## src/rtl/shift_add_multiplier_pkg.sv

```systemverilog
// shift_add_multiplier_pkg: FSM state encoding and counter sizing shared by the multiplier files
package shift_add_multiplier_pkg;

    typedef enum logic [1:0] {
        ST_IDLE = 2'd0,
        ST_CALC = 2'd1,
        ST_DONE = 2'd2
    } state_t;

    function automatic int cnt_w(input int w);
        return (w < 2) ? 1 : $clog2(w);
    endfunction

endpackage

```

## src/rtl/shift_add_multiplier_adder_n.sv

```systemverilog
// adder_n: WIDTH+WIDTH -> WIDTH+1 unsigned combinational adder with carry-out
module adder_n #(
    parameter int WIDTH = 4
) (
    input  logic [WIDTH-1:0] OperandoA,
    input  logic [WIDTH-1:0] OperandoB,
    output logic [WIDTH:0]   Soma
);

    assign Soma = {1'b0, OperandoA} + {1'b0, OperandoB};

endmodule

```

## src/rtl/shift_add_multiplier.sv

```systemverilog
// shift_add_multiplier: unsigned shift-and-add multiplier, one partial product per clock
module shift_add_multiplier
    import shift_add_multiplier_pkg::*;
#(
    parameter int WIDTH = 4
) (
    input  logic               Clock,
    input  logic               Reset,
    input  logic               Start,
    input  logic [WIDTH-1:0]   OperandoA,
    input  logic [WIDTH-1:0]   OperandoB,
    output logic               Busy,
    output logic               Done,
    output logic [2*WIDTH-1:0] Produto
);

    localparam int CW = cnt_w(WIDTH);

    state_t             state_q, state_d;
    logic [WIDTH-1:0]   m_q, m_d;
    logic [2*WIDTH-1:0] p_q, p_d;
    logic [CW-1:0]      cnt_q, cnt_d;
    logic [2*WIDTH-1:0] prod_q, prod_d;
    logic               busy_q, busy_d;
    logic               done_q, done_d;
    logic [WIDTH:0]     sum;

    // P holds {partial, multiplier}; the adder carry shifts straight into the partial MSB
    adder_n #(.WIDTH(WIDTH)) u_adder (
        .OperandoA(p_q[2*WIDTH-1:WIDTH]),
        .OperandoB(p_q[0] ? m_q : '0),
        .Soma     (sum)
    );

    // next-state, datapath and registered-output decode
    always_comb begin
        state_d = state_q;
        m_d     = m_q;
        p_d     = p_q;
        cnt_d   = cnt_q;
        prod_d  = prod_q;
        case (state_q)
            ST_IDLE: if (Start) begin
                m_d     = OperandoA;
                p_d     = {{WIDTH{1'b0}}, OperandoB};
                cnt_d   = '0;
                state_d = ST_CALC;
            end
            ST_CALC: begin
                p_d   = {sum, p_q[WIDTH-1:1]};
                cnt_d = cnt_q + CW'(1);
                if (cnt_q == CW'(WIDTH - 1)) begin
                    prod_d  = p_d;
                    state_d = ST_DONE;
                end
            end
            default: state_d = ST_IDLE;
        endcase
        busy_d = (state_d == ST_CALC);
        done_d = (state_d == ST_DONE);
    end

    // state and output registers; reset discards any operation in flight
    always_ff @(posedge Clock or posedge Reset) begin
        if (Reset) begin
            state_q <= ST_IDLE;
            m_q     <= '0;
            p_q     <= '0;
            cnt_q   <= '0;
            prod_q  <= '0;
            busy_q  <= 1'b0;
            done_q  <= 1'b0;
        end else begin
            state_q <= state_d;
            m_q     <= m_d;
            p_q     <= p_d;
            cnt_q   <= cnt_d;
            prod_q  <= prod_d;
            busy_q  <= busy_d;
            done_q  <= done_d;
        end
    end

    assign Busy    = busy_q;
    assign Done    = done_q;
    assign Produto = prod_q;

endmodule

```

## config.mk

```make
export PLATFORM = asap7
export DESIGN_NAME = shift_add_multiplier
export DESIGN_NICKNAME = d
export VERILOG_FILES = /design/src/rtl/shift_add_multiplier_pkg.sv /design/src/rtl/shift_add_multiplier_adder_n.sv /design/src/rtl/shift_add_multiplier.sv
export SDC_FILE = /design/constraint.sdc
export NUM_CORES = 1
export LEC_CHECK = 0
export CORE_ASPECT_RATIO = 1.4
export CORE_UTILIZATION = 32
export CORNER = BC
export CTS_CLUSTER_SIZE = 30
export DETAILED_ROUTE_END_ITERATION = 10
export DONT_BUFFER_PORTS = 1
export PLACE_DENSITY = 0.51
export SLEW_MARGIN = 20
export SYNTH_ARGS = -nofsm -noshare
export SYNTH_HDL_FRONTEND = slang
export SYNTH_SLANG_ARGS = --single-unit
export TNS_END_PERCENT = 1
```

## constraint.sdc

```tcl
# times in ps, capacitances in fF
create_clock -name Clock -period 420 [get_ports Clock]
set_input_delay 42 -clock Clock [delete_from_list [all_inputs] [get_ports Clock]]
set_output_delay 42 -clock Clock [all_outputs]
set_load 2 [all_outputs]
```

## asap7_excerpts/config.mk

```make
# Some lines of asap7/config.mk
# A value set with ?= is a default, which the design's own settings replace.
export DONT_USE_CELLS          = *x1p*_ASAP7* *xp*_ASAP7*
export DONT_USE_CELLS          += SDF* ICG*
export IO_PLACER_H             ?= M4
export IO_PLACER_V             ?= M5
export PLACE_DENSITY ?= 0.60
export MIN_ROUTING_LAYER       ?= M2
export MIN_CLK_ROUTING_LAYER   ?= M4
export MAX_ROUTING_LAYER       ?= M7
```

## asap7_excerpts/tech.lef

```lef
# Some lines of asap7/lef/asap7_tech_1x_201209.lef
LAYER M1
  TYPE ROUTING ;
  DIRECTION VERTICAL ;
  PITCH 0.036 ;
  WIDTH 0.018 ;
END M1
LAYER M2
  TYPE ROUTING ;
  DIRECTION HORIZONTAL ;
  WIDTH 0.018 ;
  PITCH 0.045 0.036 ;
END M2
LAYER M3
  TYPE ROUTING ;
  DIRECTION VERTICAL ;
  PITCH 0.036 ;
  WIDTH 0.018 ;
END M3
LAYER M4
  TYPE ROUTING ;
  DIRECTION HORIZONTAL ;
  PITCH 0.048 ;
  WIDTH 0.024 ;
END M4
LAYER M5
  TYPE ROUTING ;
  DIRECTION VERTICAL ;
  PITCH 0.048 ;
  WIDTH 0.024 ;
END M5
LAYER M6
  TYPE ROUTING ;
  DIRECTION HORIZONTAL ;
  PITCH 0.064 ;
  WIDTH 0.032 ;
END M6
LAYER M7
  TYPE ROUTING ;
  DIRECTION VERTICAL ;
  PITCH 0.064 ;
  WIDTH 0.032 ;
  TYPE ROUTING ;
  DIRECTION VERTICAL ;
END M7
# Some lines of asap7/lef/asap7sc7p5t_28_R_1x_220121a.lef
SITE asap7sc7p5t
  CLASS CORE ;
  SIZE 0.054 BY 0.270 ;
END asap7sc7p5t
```

## asap7_excerpts/setRC.tcl

```tcl
# Some lines of asap7/setRC.tcl
# Resistance in kohm and capacitance in fF, per um of wire. Final timing uses extracted values instead.
set_layer_rc -layer M2 -resistance 4.62311E-02 -capacitance 1.84542E-01
set_layer_rc -layer M3 -resistance 3.63251E-02 -capacitance 1.53955E-01
set_layer_rc -layer M4 -resistance 2.03083E-02 -capacitance 1.89434E-01
set_layer_rc -layer M5 -resistance 1.93005E-02 -capacitance 1.71593E-01
set_layer_rc -layer M6 -resistance 1.18619E-02 -capacitance 1.76146E-01
set_layer_rc -layer M7 -resistance 1.25311E-02 -capacitance 1.47030E-01
set_wire_rc -signal -resistance 3.23151E-02 -capacitance 1.73323E-01
set_wire_rc -clock -resistance 5.13971E-02 -capacitance 1.44549E-01
```

## asap7_excerpts/cells.lib

```liberty
/* Parts of the Liberty data used for synthesis and timing (excerpt, values as in the source).
   Cells: for some kinds of gate, the type with the most instances after synthesis of run 1. It also
   covers part of the worst setup path after synthesis of run 1. Some of that path's arcs have their
   delay table, in full. Of an arc's conditions, only those that set its delay on the path are kept.
   Units and nominal conditions, the same in each file, are given once. Everything else is left out.
   */
/* asap7/lib/NLDM/asap7sc7p5t_INVBUF_RVT_FF_nldm_220122.lib.gz */
library (asap7sc7p5t_INVBUF_RVT_FF_nldm_211120) {
  delay_model : table_lookup;
  capacitive_load_unit (1,ff);
  leakage_power_unit : "1pW";
  time_unit : "1ps";
  voltage_unit : "1V";
  input_threshold_pct_fall : 50;
  input_threshold_pct_rise : 50;
  nom_temperature : 0;
  nom_voltage : 0.77;
  output_threshold_pct_fall : 50;
  output_threshold_pct_rise : 50;
  slew_lower_threshold_pct_fall : 10;
  slew_lower_threshold_pct_rise : 10;
  slew_upper_threshold_pct_fall : 90;
  slew_upper_threshold_pct_rise : 90;
  operating_conditions (PVT_0P77V_0C) {
    process : 1;
    temperature : 0;
    voltage : 0.77;
  }
  lu_table_template (delay_template_7x7_x1) {
    variable_1 : input_net_transition;
    variable_2 : total_output_net_capacitance;
  }
  cell (BUFx6f_ASAP7_75t_R) {
    area : 0.1458;
    pin (Y) {
      direction : output;
      function : "A";
      max_capacitance : 184.32;
      timing () {
        related_pin : "A";
        timing_sense : positive_unate;
        timing_type : combinational;
        cell_fall (delay_template_7x7_x1) {
          index_1 ("5, 10, 20, 40, 80, 160, 320");
          index_2 ("2.88, 5.76, 11.52, 23.04, 46.08, 92.16, 184.32");
          values ( \
            "11.6621, 13.293, 16.0337, 20.8956, 30.1405, 48.369, 84.7359", \
            "13.3651, 14.9841, 17.745, 22.5971, 31.841, 50.0699, 86.4332", \
            "16.4406, 18.0847, 20.795, 25.6444, 34.9128, 53.1437, 89.5148", \
            "20.8547, 22.59, 25.426, 30.38, 39.6808, 57.9089, 94.2168", \
            "27.0463, 28.9333, 31.9833, 37.1106, 46.4456, 64.7215, 101.006", \
            "35.7222, 37.8226, 41.1084, 46.4533, 55.8543, 74.0139, 110.301", \
            "48.2373, 50.5824, 54.2681, 60.1279, 69.7688, 87.9994, 124.265" \
          );
        }
      }
    }
    pin (A) {
      direction : input;
      capacitance : 1.33316;
      rise_capacitance : 1.33316;
      fall_capacitance : 1.32962;
    }
  }
  cell (INVx1_ASAP7_75t_R) {
    area : 0.04374;
    leakage_power () {
      value : 32.6162;
    }
    pin (Y) {
      direction : output;
      function : "!A";
      max_capacitance : 46.08;
    }
    pin (A) {
      direction : input;
      capacitance : 0.683716;
      rise_capacitance : 0.683678;
      fall_capacitance : 0.683716;
    }
  }
}
/* asap7/lib/NLDM/asap7sc7p5t_OA_RVT_FF_nldm_211120.lib.gz */
library (asap7sc7p5t_OA_RVT_FF_nldm_211120) {
  cell (OA21x2_ASAP7_75t_R) {
    area : 0.10206;
    leakage_power () {
      value : 118.393;
    }
    pin (Y) {
      direction : output;
      function : "(A1 * B) + (A2 * B)";
      max_capacitance : 92.16;
    }
    pin (A1) {
      direction : input;
      capacitance : 0.618357;
      rise_capacitance : 0.61012;
      fall_capacitance : 0.618357;
    }
    pin (A2) {
      direction : input;
      capacitance : 0.64849;
      rise_capacitance : 0.64849;
      fall_capacitance : 0.648421;
    }
    pin (B) {
      direction : input;
      capacitance : 0.636321;
      rise_capacitance : 0.636321;
      fall_capacitance : 0.629252;
    }
  }
}
/* asap7/lib/NLDM/asap7sc7p5t_SIMPLE_RVT_FF_nldm_211120.lib.gz */
library (asap7sc7p5t_SIMPLE_RVT_FF_nldm_250407) {
  lu_table_template (delay_template_7x7) {
    variable_1 : input_net_transition;
    variable_2 : total_output_net_capacitance;
  }
  cell (FAx1_ASAP7_75t_R) {
    area : 0.20412;
    pin (CON) {
      direction : output;
      function : "(!A * !B) + (!A * !CI) + (!B * !CI)";
      max_capacitance : 46.08;
      timing () {
        related_pin : "B";
        timing_sense : negative_unate;
        timing_type : combinational;
        when : "(!A * CI)";
        cell_rise (delay_template_7x7) {
          index_1 ("5, 10, 20, 40, 80, 160, 320");
          index_2 ("0.72, 1.44, 2.88, 5.76, 11.52, 23.04, 46.08");
          values ( \
            "14.9759, 18.8182, 26.2972, 41.0202, 70.279, 128.663, 245.347", \
            "16.3148, 20.2073, 27.7432, 42.5337, 71.8352, 130.242, 246.927", \
            "19.2649, 23.1567, 30.7468, 45.6211, 74.9843, 133.427, 250.156", \
            "24.4961, 29.095, 36.9912, 51.918, 81.3386, 139.82, 256.619", \
            "31.6941, 37.6216, 47.7828, 64.6741, 94.174, 152.795, 269.568", \
            "41.9526, 49.5705, 62.6041, 84.5851, 119.745, 178.89, 295.66", \
            "57.4258, 66.7997, 83.5005, 111.883, 157.553, 229.452, 348.176" \
          );
        }
      }
    }
    pin (SN) {
      direction : output;
      function : "(A * B * !CI) + (A * !B * CI) + (!A * B * CI) + (!A * !B * !CI)";
      max_capacitance : 46.08;
    }
    pin (A) {
      direction : input;
      capacitance : 2.04328;
      rise_capacitance : 2.04328;
      fall_capacitance : 2.0414;
    }
    pin (B) {
      direction : input;
      capacitance : 2.24198;
      rise_capacitance : 2.23871;
      fall_capacitance : 2.24198;
    }
    pin (CI) {
      direction : input;
      capacitance : 1.65129;
      rise_capacitance : 1.64904;
      fall_capacitance : 1.65129;
    }
  }
  cell (NAND2x1_ASAP7_75t_R) {
    area : 0.08748;
    cell_leakage_power : 73.0228;
    leakage_power () {
      value : 73.0228;
    }
    pin (Y) {
      direction : output;
      function : "(!A) + (!B)";
      max_capacitance : 46.08;
    }
    pin (A) {
      direction : input;
      capacitance : 1.07898;
      rise_capacitance : 1.07898;
      fall_capacitance : 1.04531;
    }
    pin (B) {
      direction : input;
      capacitance : 1.08055;
      rise_capacitance : 1.07894;
      fall_capacitance : 1.08055;
    }
  }
}
/* asap7/lib/NLDM/asap7sc7p5t_SEQ_RVT_FF_nldm_220123.lib */
library (asap7sc7p5t_SEQ_RVT_FF_nldm_220123) {
  cell (DFFASRHQNx1_ASAP7_75t_R) {
    area : 0.37908;
    leakage_power () {
      value : 190.671;
    }
    pin (QN) {
      direction : output;
      function : "IQN";
      max_capacitance : 46.08;
    }
    pin (CLK) {
      direction : input;
      capacitance : 0.503152;
      rise_capacitance : 0.503152;
      fall_capacitance : 0.502958;
    }
    pin (D) {
      direction : input;
      capacitance : 0.623429;
      rise_capacitance : 0.623429;
      fall_capacitance : 0.620511;
    }
    pin (RESETN) {
      direction : input;
      capacitance : 0.802909;
      rise_capacitance : 0.802909;
      fall_capacitance : 0.800303;
    }
    pin (SETN) {
      direction : input;
      capacitance : 1.16446;
      rise_capacitance : 1.16211;
      fall_capacitance : 1.16446;
    }
    ff (IQN,IQNN) {
      clear : "!SETN";
      clocked_on : "CLK";
      next_state : "!D";
      preset : "!RESETN";
    }
  }
}
```

== The excerpt's cells in the synthesized netlist of run 1 ==
Cells by type
  DFFASRHQNx1: number 24, area 9.098 sq um
  INVx1: number 17, area 0.744 sq um
  OA21x2: number 15, area 1.531 sq um
  NAND2x1: number 7, area 0.612 sq um
  BUFx6f: number 2, area 0.292 sq um
  FAx1: number 1, area 0.204 sq um
  types not in the excerpt (22): number 57, area 6.153 sq um
  total: number 123, area 18.633 sq um

== Slew, load and delay along the worst setup path after synthesis of run 1 ==
OpenSTA, ideal clock, no wires.
Start of the path
  path kind: register -> register
  clock arrival at the launching flip-flop: 0.0 ps
Arcs
  DFFASRHQNx1: arc CLK->QN, edge in and out rise->fall, input slew 0.0 ps, fanout 1, output load 1.33 fF, arc delay 38.3 ps
  BUFx6f: arc A->Y, edge in and out fall->fall, input slew 18.3 ps, fanout 9, output load 7.10 fF, arc delay 18.2 ps
  OR3x1: arc A->Y, edge in and out fall->fall, input slew 9.7 ps, fanout 1, output load 1.33 fF, arc delay 21.3 ps
  BUFx6f: arc A->Y, edge in and out fall->fall, input slew 11.8 ps, fanout 4, output load 4.13 fF, arc delay 14.6 ps
  FAx1: arc B->CON, edge in and out fall->rise, input slew 7.0 ps, fanout 2, output load 1.70 fF, arc delay 20.7 ps
  INVx1: arc A->Y, edge in and out rise->fall, input slew 37.9 ps, fanout 3, output load 1.87 fF, arc delay 14.3 ps
  OA21x2: arc A2->Y, edge in and out fall->fall, input slew 17.7 ps, fanout 1, output load 0.65 fF, arc delay 19.3 ps
  OA21x2: arc A2->Y, edge in and out fall->fall, input slew 6.3 ps, fanout 1, output load 0.57 fF, arc delay 15.8 ps
  OR2x4: arc B->Y, edge in and out fall->fall, input slew 6.3 ps, fanout 2, output load 2.18 fF, arc delay 22.6 ps
  AOI22x1: arc B1->Y, edge in and out fall->rise, input slew 9.9 ps, fanout 1, output load 0.62 fF, arc delay 10.3 ps
At the end point
  arrival: 195.4 ps
  required time: 404.6 ps
  path slack: 209.2 ps

==> results of run 1 <==
==> how the worst min path moves through the flow <==
stage	endpoint	slack, ps	cells past startpoint
after floorplan	Produto[7]$_DFFE_PP0P_	37	1
after global placement	p_q[2]$_DFFE_PP0P_	38	1
after detailed placement	p_q[1]$_DFFE_PP0P_	39	1
after CTS	m_q[0]$_DFFE_PP0P_	6	1
after global routing	m_q[2]$_DFFE_PP0P_	4	1
final	m_q[3]$_DFFE_PP0P_	6	1
==> stage by stage <==
step                      hold slack (ps)  utilization  instance area [um^2]  cells  power [uW]
final                                6.35        0.372                  21.1    208         513
after global routing                 3.95        0.372                  21.1    208         534
after CTS                            5.83        0.372                  21.1    208         517
after detailed placement             39.0        0.368                  20.9    205         485
after global placement               38.5        0.368                  20.9    205         481
after floorplan                      37.2            -                  19.6    146         475
==> state kept, by name, indices dropped and copies added, names as in the netlist <==
| register | count |
|---|---|
| Busy | 1 |
| Done | 1 |
| Produto | 8 |
| cnt_q | 2 |
| m_q | 4 |
| p_q | 8 |
==> cells in the mapped netlist (all sizes together) <==
master / instances / area, um^2
AND2: 3 / 0.262
AND3: 4 / 0.350
AO21: 5 / 0.452
AO221: 1 / 0.146
AO32: 2 / 0.233
AOI21: 1 / 0.117
AOI22: 4 / 0.583
BUF: 7 / 0.671
DFFASRHQN: 24 / 9.10
FA: 1 / 0.204
INV: 19 / 0.875
NAND2: 7 / 0.612
NOR2: 1 / 0.0875
OA21: 15 / 1.53
OA22: 2 / 0.292
OAI21: 3 / 0.350
OAI22: 5 / 0.729
OR2: 11 / 1.08
OR3: 3 / 0.262
TIEHI: 1 / 0.0437
XNOR2: 4 / 0.656
==> placed cells by master (no fill, tap or decap) <==
| cell | Yosys | routed |
|---|---|---|
| DFFASRHQNx1 | 24 | 24 |
| TIEHIx1 | 1 | 24 |
| INVx1 | 17 | 17 |
| OA21x2 | 15 | 15 |
| NAND2x1 | 7 | 7 |
| OR2x2 | 7 | 7 |
| OAI22x1 | 5 | 5 |
| AOI22x1 | 4 | 4 |
| AND3x1 | 4 | 4 |
| AO21x1 | 4 | 4 |
| OR2x4 | 4 | 4 |
| OAI21x1 | 3 | 3 |
| OR3x1 | 3 | 3 |
| XNOR2x2 | 3 | 3 |
| AND2x2 | 3 | 3 |
| BUFx2 | 4 | 3 |
| AO32x1 | 2 | 2 |
| OA22x2 | 2 | 2 |
| INVx2 | 1 | 1 |
| NOR2x1 | 1 | 1 |
| AO21x2 | 1 | 1 |
| XNOR2x1 | 1 | 1 |
| INVx3 | 1 | 1 |
| AO221x1 | 1 | 1 |
| AOI21x1 | 1 | 1 |
| FAx1 | 1 | 1 |
==> power groups by stage <==
stage	clock network (uW)	logic (uW)	registers, uW
floorplan	0	293	182
global placement	0	279	202
detailed placement	0	282	203
CTS	35.3	282	200
global route	37.7	293	203
finish	34.7	280	199
==> routing by layer <==
metal,vias up,global-route usage,part of all wire
M1,414,-,-
M7,-,0,0
M2,611,0.0903,0.37
M5,0,0.0219,0.062
M6,0,0,0
M3,37,0.0881,0.51
M4,17,0.0133,0.058
==> critical path: stages (launching register included) <==
cell,delay (ps)
DFFASRHQNx1,68
OR3x1,40
FAx1,28
INVx1,16
OA21x2,20
OA21x2,16
OR2x4,23
AOI22x1,11
==> cells by family after synthesis <==
family / share of synthesized area
and+or+nand+nor: 0.142
xor gates and xnor gates: 0.0352
buffers and inverters: 0.0829
DFF: 0.488
AOI/OAI and AO/OA: 0.238
adders and majority gates: 0.0110
other: 0.00235
==> layout make-up <==
class / instances / area (um^2) / share of cell area
multi-input combinational: 72 / 7.95 / 0.376
tap: 66 / 1.92 / 0.0912
clock buffer: 3 / 0.219 / 0.0104
tie: 24 / 1.05 / 0.0497
sequential: 24 / 9.10 / 0.431
inverter: 19 / 0.875 / 0.0414
==> impl_metrics.env, run 1 <==
export IMPL_fillers=276
export IMPL_dr_wl_m3_um=156
export IMPL_cts_buffers=3
export IMPL_netlist_instances=123
export IMPL_cts_tree="built"
export IMPL_crit_start="p_q[0]$_DFFE_PP0P_"
export IMPL_clock_sinks=24
export IMPL_layout_nets=156
export IMPL_fin_ws_ps=184
export IMPL_grt_usage=0.0436
export IMPL_clkTransAtPathRegs_ps=28
export IMPL_max_slew_margin=0.541
export IMPL_hold_class="input port to flop"
export IMPL_dp_hpwl_um=239
export IMPL_rsz0062_at_grt="no"
export IMPL_swShare=0.391
export IMPL_initial_utilization=0.328
export IMPL_cap_violations=0
export IMPL_n_antenna_cell=0
export IMPL_syn_area_um2=18.6
export IMPL_die_height_um=11.0
export IMPL_period_needed_ps=236
export IMPL_die_w_um=8.45
export IMPL_post_cts_setup_buffers=0
export IMPL_critPathLaunchType="flop"
export IMPL_internal_power_uw=313
export IMPL_cts_root_buf="BUFx2"
export IMPL_wl_m2_um=114
export IMPL_drc=0
export IMPL_status="complete, no violations"
export IMPL_synth_cell_type_count=28
export IMPL_drtAntennaViolNets=0
export IMPL_via_per_inst=5.19
export IMPL_worst_pin_slew_ps=147
export IMPL_layout_drive_gt1_share=0.282
export IMPL_dp_slack_ps=189
export IMPL_hold_viol=0
export IMPL_wirelength_um=308
export IMPL_ys_ff_latch=24
export IMPL_crit_arrival_ps=258
export IMPL_final_period_utilization=0.562
export IMPL_cts_hold_buf=0
export IMPL_avgSynthCellArea_um2=0.151
export IMPL_final_setup_viol_count=0
export IMPL_wire_per_inst_um=1.48
export IMPL_criticalPathCategory="flop to flop"
export IMPL_ios=21
export IMPL_vias=1079
export IMPL_sequentialPowerShare=0.388
export IMPL_cts_buffer_depth=2
export IMPL_die_area_um2=93.2
export IMPL_min_from="OperandoA[3]"
export IMPL_h_tree_depth=1
export IMPL_drt_initial_drc_count=30
export IMPL_ff2ff_path_depth=7
export IMPL_numPortBuffers=0
export IMPL_grt_pass1_wl_um=503
export IMPL_clkPwrFrac=0.068
export IMPL_overflow=0
export IMPL_ys_seq_area_frac=0.488
export IMPL_routed_wl_m4_um=18
export IMPL_dr_pass1_iters=2
export IMPL_switchingPower_uw=201
export IMPL_finClkSkew_ps=2.66
export IMPL_routabilityCongestion=0.500
export IMPL_finalSetupTns_ps=0
export IMPL_clk_insertion_delay_late_ps=36
export IMPL_grt_pass1_vias=1048
export IMPL_cp_required_ps=443
export IMPL_endpoint_kind="flop"
export IMPL_combPwrFrac=0.545
export IMPL_reg2reg_slack_ps=184
export IMPL_p_per_area_mw_per_mm2=24300
export IMPL_yosys_warnings=1
export IMPL_drv_slew=0
export IMPL_fmax_mhz=4240
export IMPL_cp_endpoint="Produto[7]$_DFFE_PP0P_"
export IMPL_core_um2=56.8
export IMPL_row_count=33
export IMPL_p_leak_uw=0.00930
export IMPL_worstReg2RegEnd="Produto[7]$_DFFE_PP0P_"
export IMPL_reg2reg_from="p_q[0]$_DFFE_PP0P_"
export IMPL_path_max_fanout=9
export IMPL_syn_to_final_growth_pct=13.3
export IMPL_ir_drop_uv=3260
export IMPL_grt_start_max_net_pins=25
export IMPL_cts_resized=0
Power figures use the tool's default switching activity.
==> run 2, diff against run 1 <==
clock period = 230 ps   (was 420 ps; I/O delays follow)
==> run 2 against run 1 <==
  * Non-clock buffer count up 19
  * Total power is 93% higher
  * Sequential share of layout area fell by 2.8 points
  * Worst setup slack got worse by 170 ps
  * Sequential cell count is the same
  * Via count rose by 8.9%
  * Final area is 6.8% higher
  * Critical path type unchanged
  * Highest routed layer unchanged
==> impl_metrics.env, run 2 (synthesis gave the netlist of run 1 again) <==
export IMPL_cts_tree="built"
export IMPL_die_height_um=11.0
export IMPL_die_w_um=8.45
export IMPL_rsz0062_at_grt="no"
export IMPL_hold_viol=0
export IMPL_cap_violations=0
export IMPL_path_buf_inv=1
export IMPL_utilization=0.397
export IMPL_cts_buffer_depth=2
export IMPL_crit_chain="OR3x1 -> FAx1 -> INVx1 -> AO221x1 -> OA21x2 -> OR2x4 -> AOI22x1"
export IMPL_ff2ff_path_depth=7
export IMPL_cts_buffers=3
export IMPL_grt_pass1_vias=1151
export IMPL_worst_pin_slew_ps=147
export IMPL_n_antenna_cell=0
export IMPL_ios=21
export IMPL_grt_start_max_net_pins=25
export IMPL_numPortBuffers=0
export IMPL_cts_resized=0
export IMPL_dr_pass1_iters=2
export IMPL_routabilityCongestion=0.502
export IMPL_worst_path_largest_cell_delay_ps=53
export IMPL_cp_top_family="simple AND/OR/NAND/NOR gates"
export IMPL_final_setup_viol_count=0
export IMPL_wire_per_inst_um=1.44
export IMPL_cts_root_buf="BUFx2"
export IMPL_dp_hpwl_um=248
export IMPL_layout_nets=175
export IMPL_criticalPathCategory="flop to flop"
export IMPL_fmax_mhz=4660
export IMPL_p_leak_uw=0.0103
export IMPL_reg2reg_slack_ps=15
export IMPL_wirelength_um=326
export IMPL_layout_drive_gt1_share=0.366
export IMPL_via_per_inst=5.18
export IMPL_overflow=0
export IMPL_finalSetupTns_ps=0
export IMPL_drtAntennaViolNets=0
export IMPL_status="complete, no violations"
export IMPL_drc=0
export IMPL_initial_utilization=0.328
export IMPL_final_cell_mix="24 x DFFASRHQNx1, 24 x TIEHIx1, 18 x BUFx2"
export IMPL_die_area_um2=93.2
export IMPL_drt_initial_drc_count=16
export IMPL_min_from="Start"
export IMPL_critPathLaunchType="flop"
export IMPL_hold_worst_slack_ps=5.44
export IMPL_syn_to_final_growth_pct=21.1
export IMPL_endpoint_kind="flop"
export IMPL_hold_class="input port to flop"
export IMPL_core_um2=56.8
export IMPL_period_needed_ps=215
export IMPL_finalNonFillerCells=227
export IMPL_fillers=298
export IMPL_path_max_fanout=4
export IMPL_row_count=33
export IMPL_cp_slowest_cell="DFFASRHQNx1"
export IMPL_clock_sinks=24
export IMPL_crit_arrival_ps=237
export IMPL_vias=1175
export IMPL_clk_insertion_delay_late_ps=35
export IMPL_clkTransAtPathRegs_ps=27
export IMPL_grt_pass1_wl_um=539
export IMPL_worstReg2RegEnd="Produto[7]$_DFFE_PP0P_"
export IMPL_hold_end="cnt_q[0]$_DFFE_PP0P_"
export IMPL_finClkSkew_ps=2.55
export IMPL_ir_drop_uv=5670
export IMPL_h_tree_depth=1
export IMPL_min_path_cells=2
export IMPL_final_period_utilization=0.934
export IMPL_grt_usage=0.0464
export IMPL_p_per_area_mw_per_mm2=44000
export IMPL_drv_slew=0
export IMPL_reg2reg_from="m_q[0]$_DFFE_PP0P_"
export IMPL_max_slew_margin=0.542
export IMPL_cp_required_ps=252
export IMPL_dp_cells=207
[run 2: changes by cell type in the layout (fill, tap and decap cells not counted)]
cell,before,now
BUFx2,3,18
BUFx3,0,4
[run 2: worst max path at each step]
stage                            start                     end  slack, ps  cells past startpoint
finish              m_q[0]$_DFFE_PP0P_  Produto[7]$_DFFE_PP0P_         15                      7
detailed placement  p_q[0]$_DFFE_PP0P_  Produto[7]$_DFFE_PP0P_         11                      7
global route        m_q[0]$_DFFE_PP0P_  Produto[7]$_DFFE_PP0P_          8                      7
floorplan           p_q[0]$_DFFE_PP0P_  Produto[7]$_DFFE_PP0P_         19                      9
global placement    p_q[0]$_DFFE_PP0P_  Produto[7]$_DFFE_PP0P_         15                      7
CTS                 p_q[0]$_DFFE_PP0P_  Produto[7]$_DFFE_PP0P_          7                      7
[run 2: stage by stage]
stage	power (uW)	area [um^2]	setup slack, ps
after floorplan	867	19.6	19.2
after global placement	886	21.1	15.2
after detailed placement	894	21.1	11.1
after CTS	989	22.4	7.23
after global routing	1030	22.6	7.82
final	992	22.6	15.2
[run 2: layout make-up]
cell class | count | area, um^2 | area share
Tie cell | 24 | 1.05 | 0.0465
Clock buffer | 3 | 0.219 | 0.00970
Tap cell | 66 | 1.92 | 0.0853
Multi-Input combinational cell | 72 | 7.95 | 0.352
Inverter | 19 | 0.875 | 0.0388
Timing Repair Buffer | 19 | 1.44 | 0.0640
Sequential cell | 24 | 9.10 | 0.403
[run 2: routing by layer]
metal / GRT usage / wire, um / vias up
M1: - / - / 452
M2: 0.0929 / 119 / 676
M3: 0.0995 / 172 / 30
M4: 0.0137 / 17 / 17
M5: 0.0196 / 17 / 0
M6: 0 / 0 / 0
M7: 0 / 0 / -
[run 2: power breakdown]
| group | leakage, uW | switching [uW] | internal [uW] | total, uW |
|---|---|---|---|---|
| clock network | 0.000130 | 44.9 | 18.0 | 62.9 |
| logic | 0.00734 | 264 | 315 | 579 |
| registers | 0.00286 | 72.3 | 278 | 350 |
| total | 0.0103 | 381 | 611 | 992 |
[run 2: what timing repair did]
action / CTS / global route
setup buffers: 0 / 2
hold endpoints to repair: 9 / 0
setup endpoints to repair: 0 / 1
hold buffers: 15 / 0
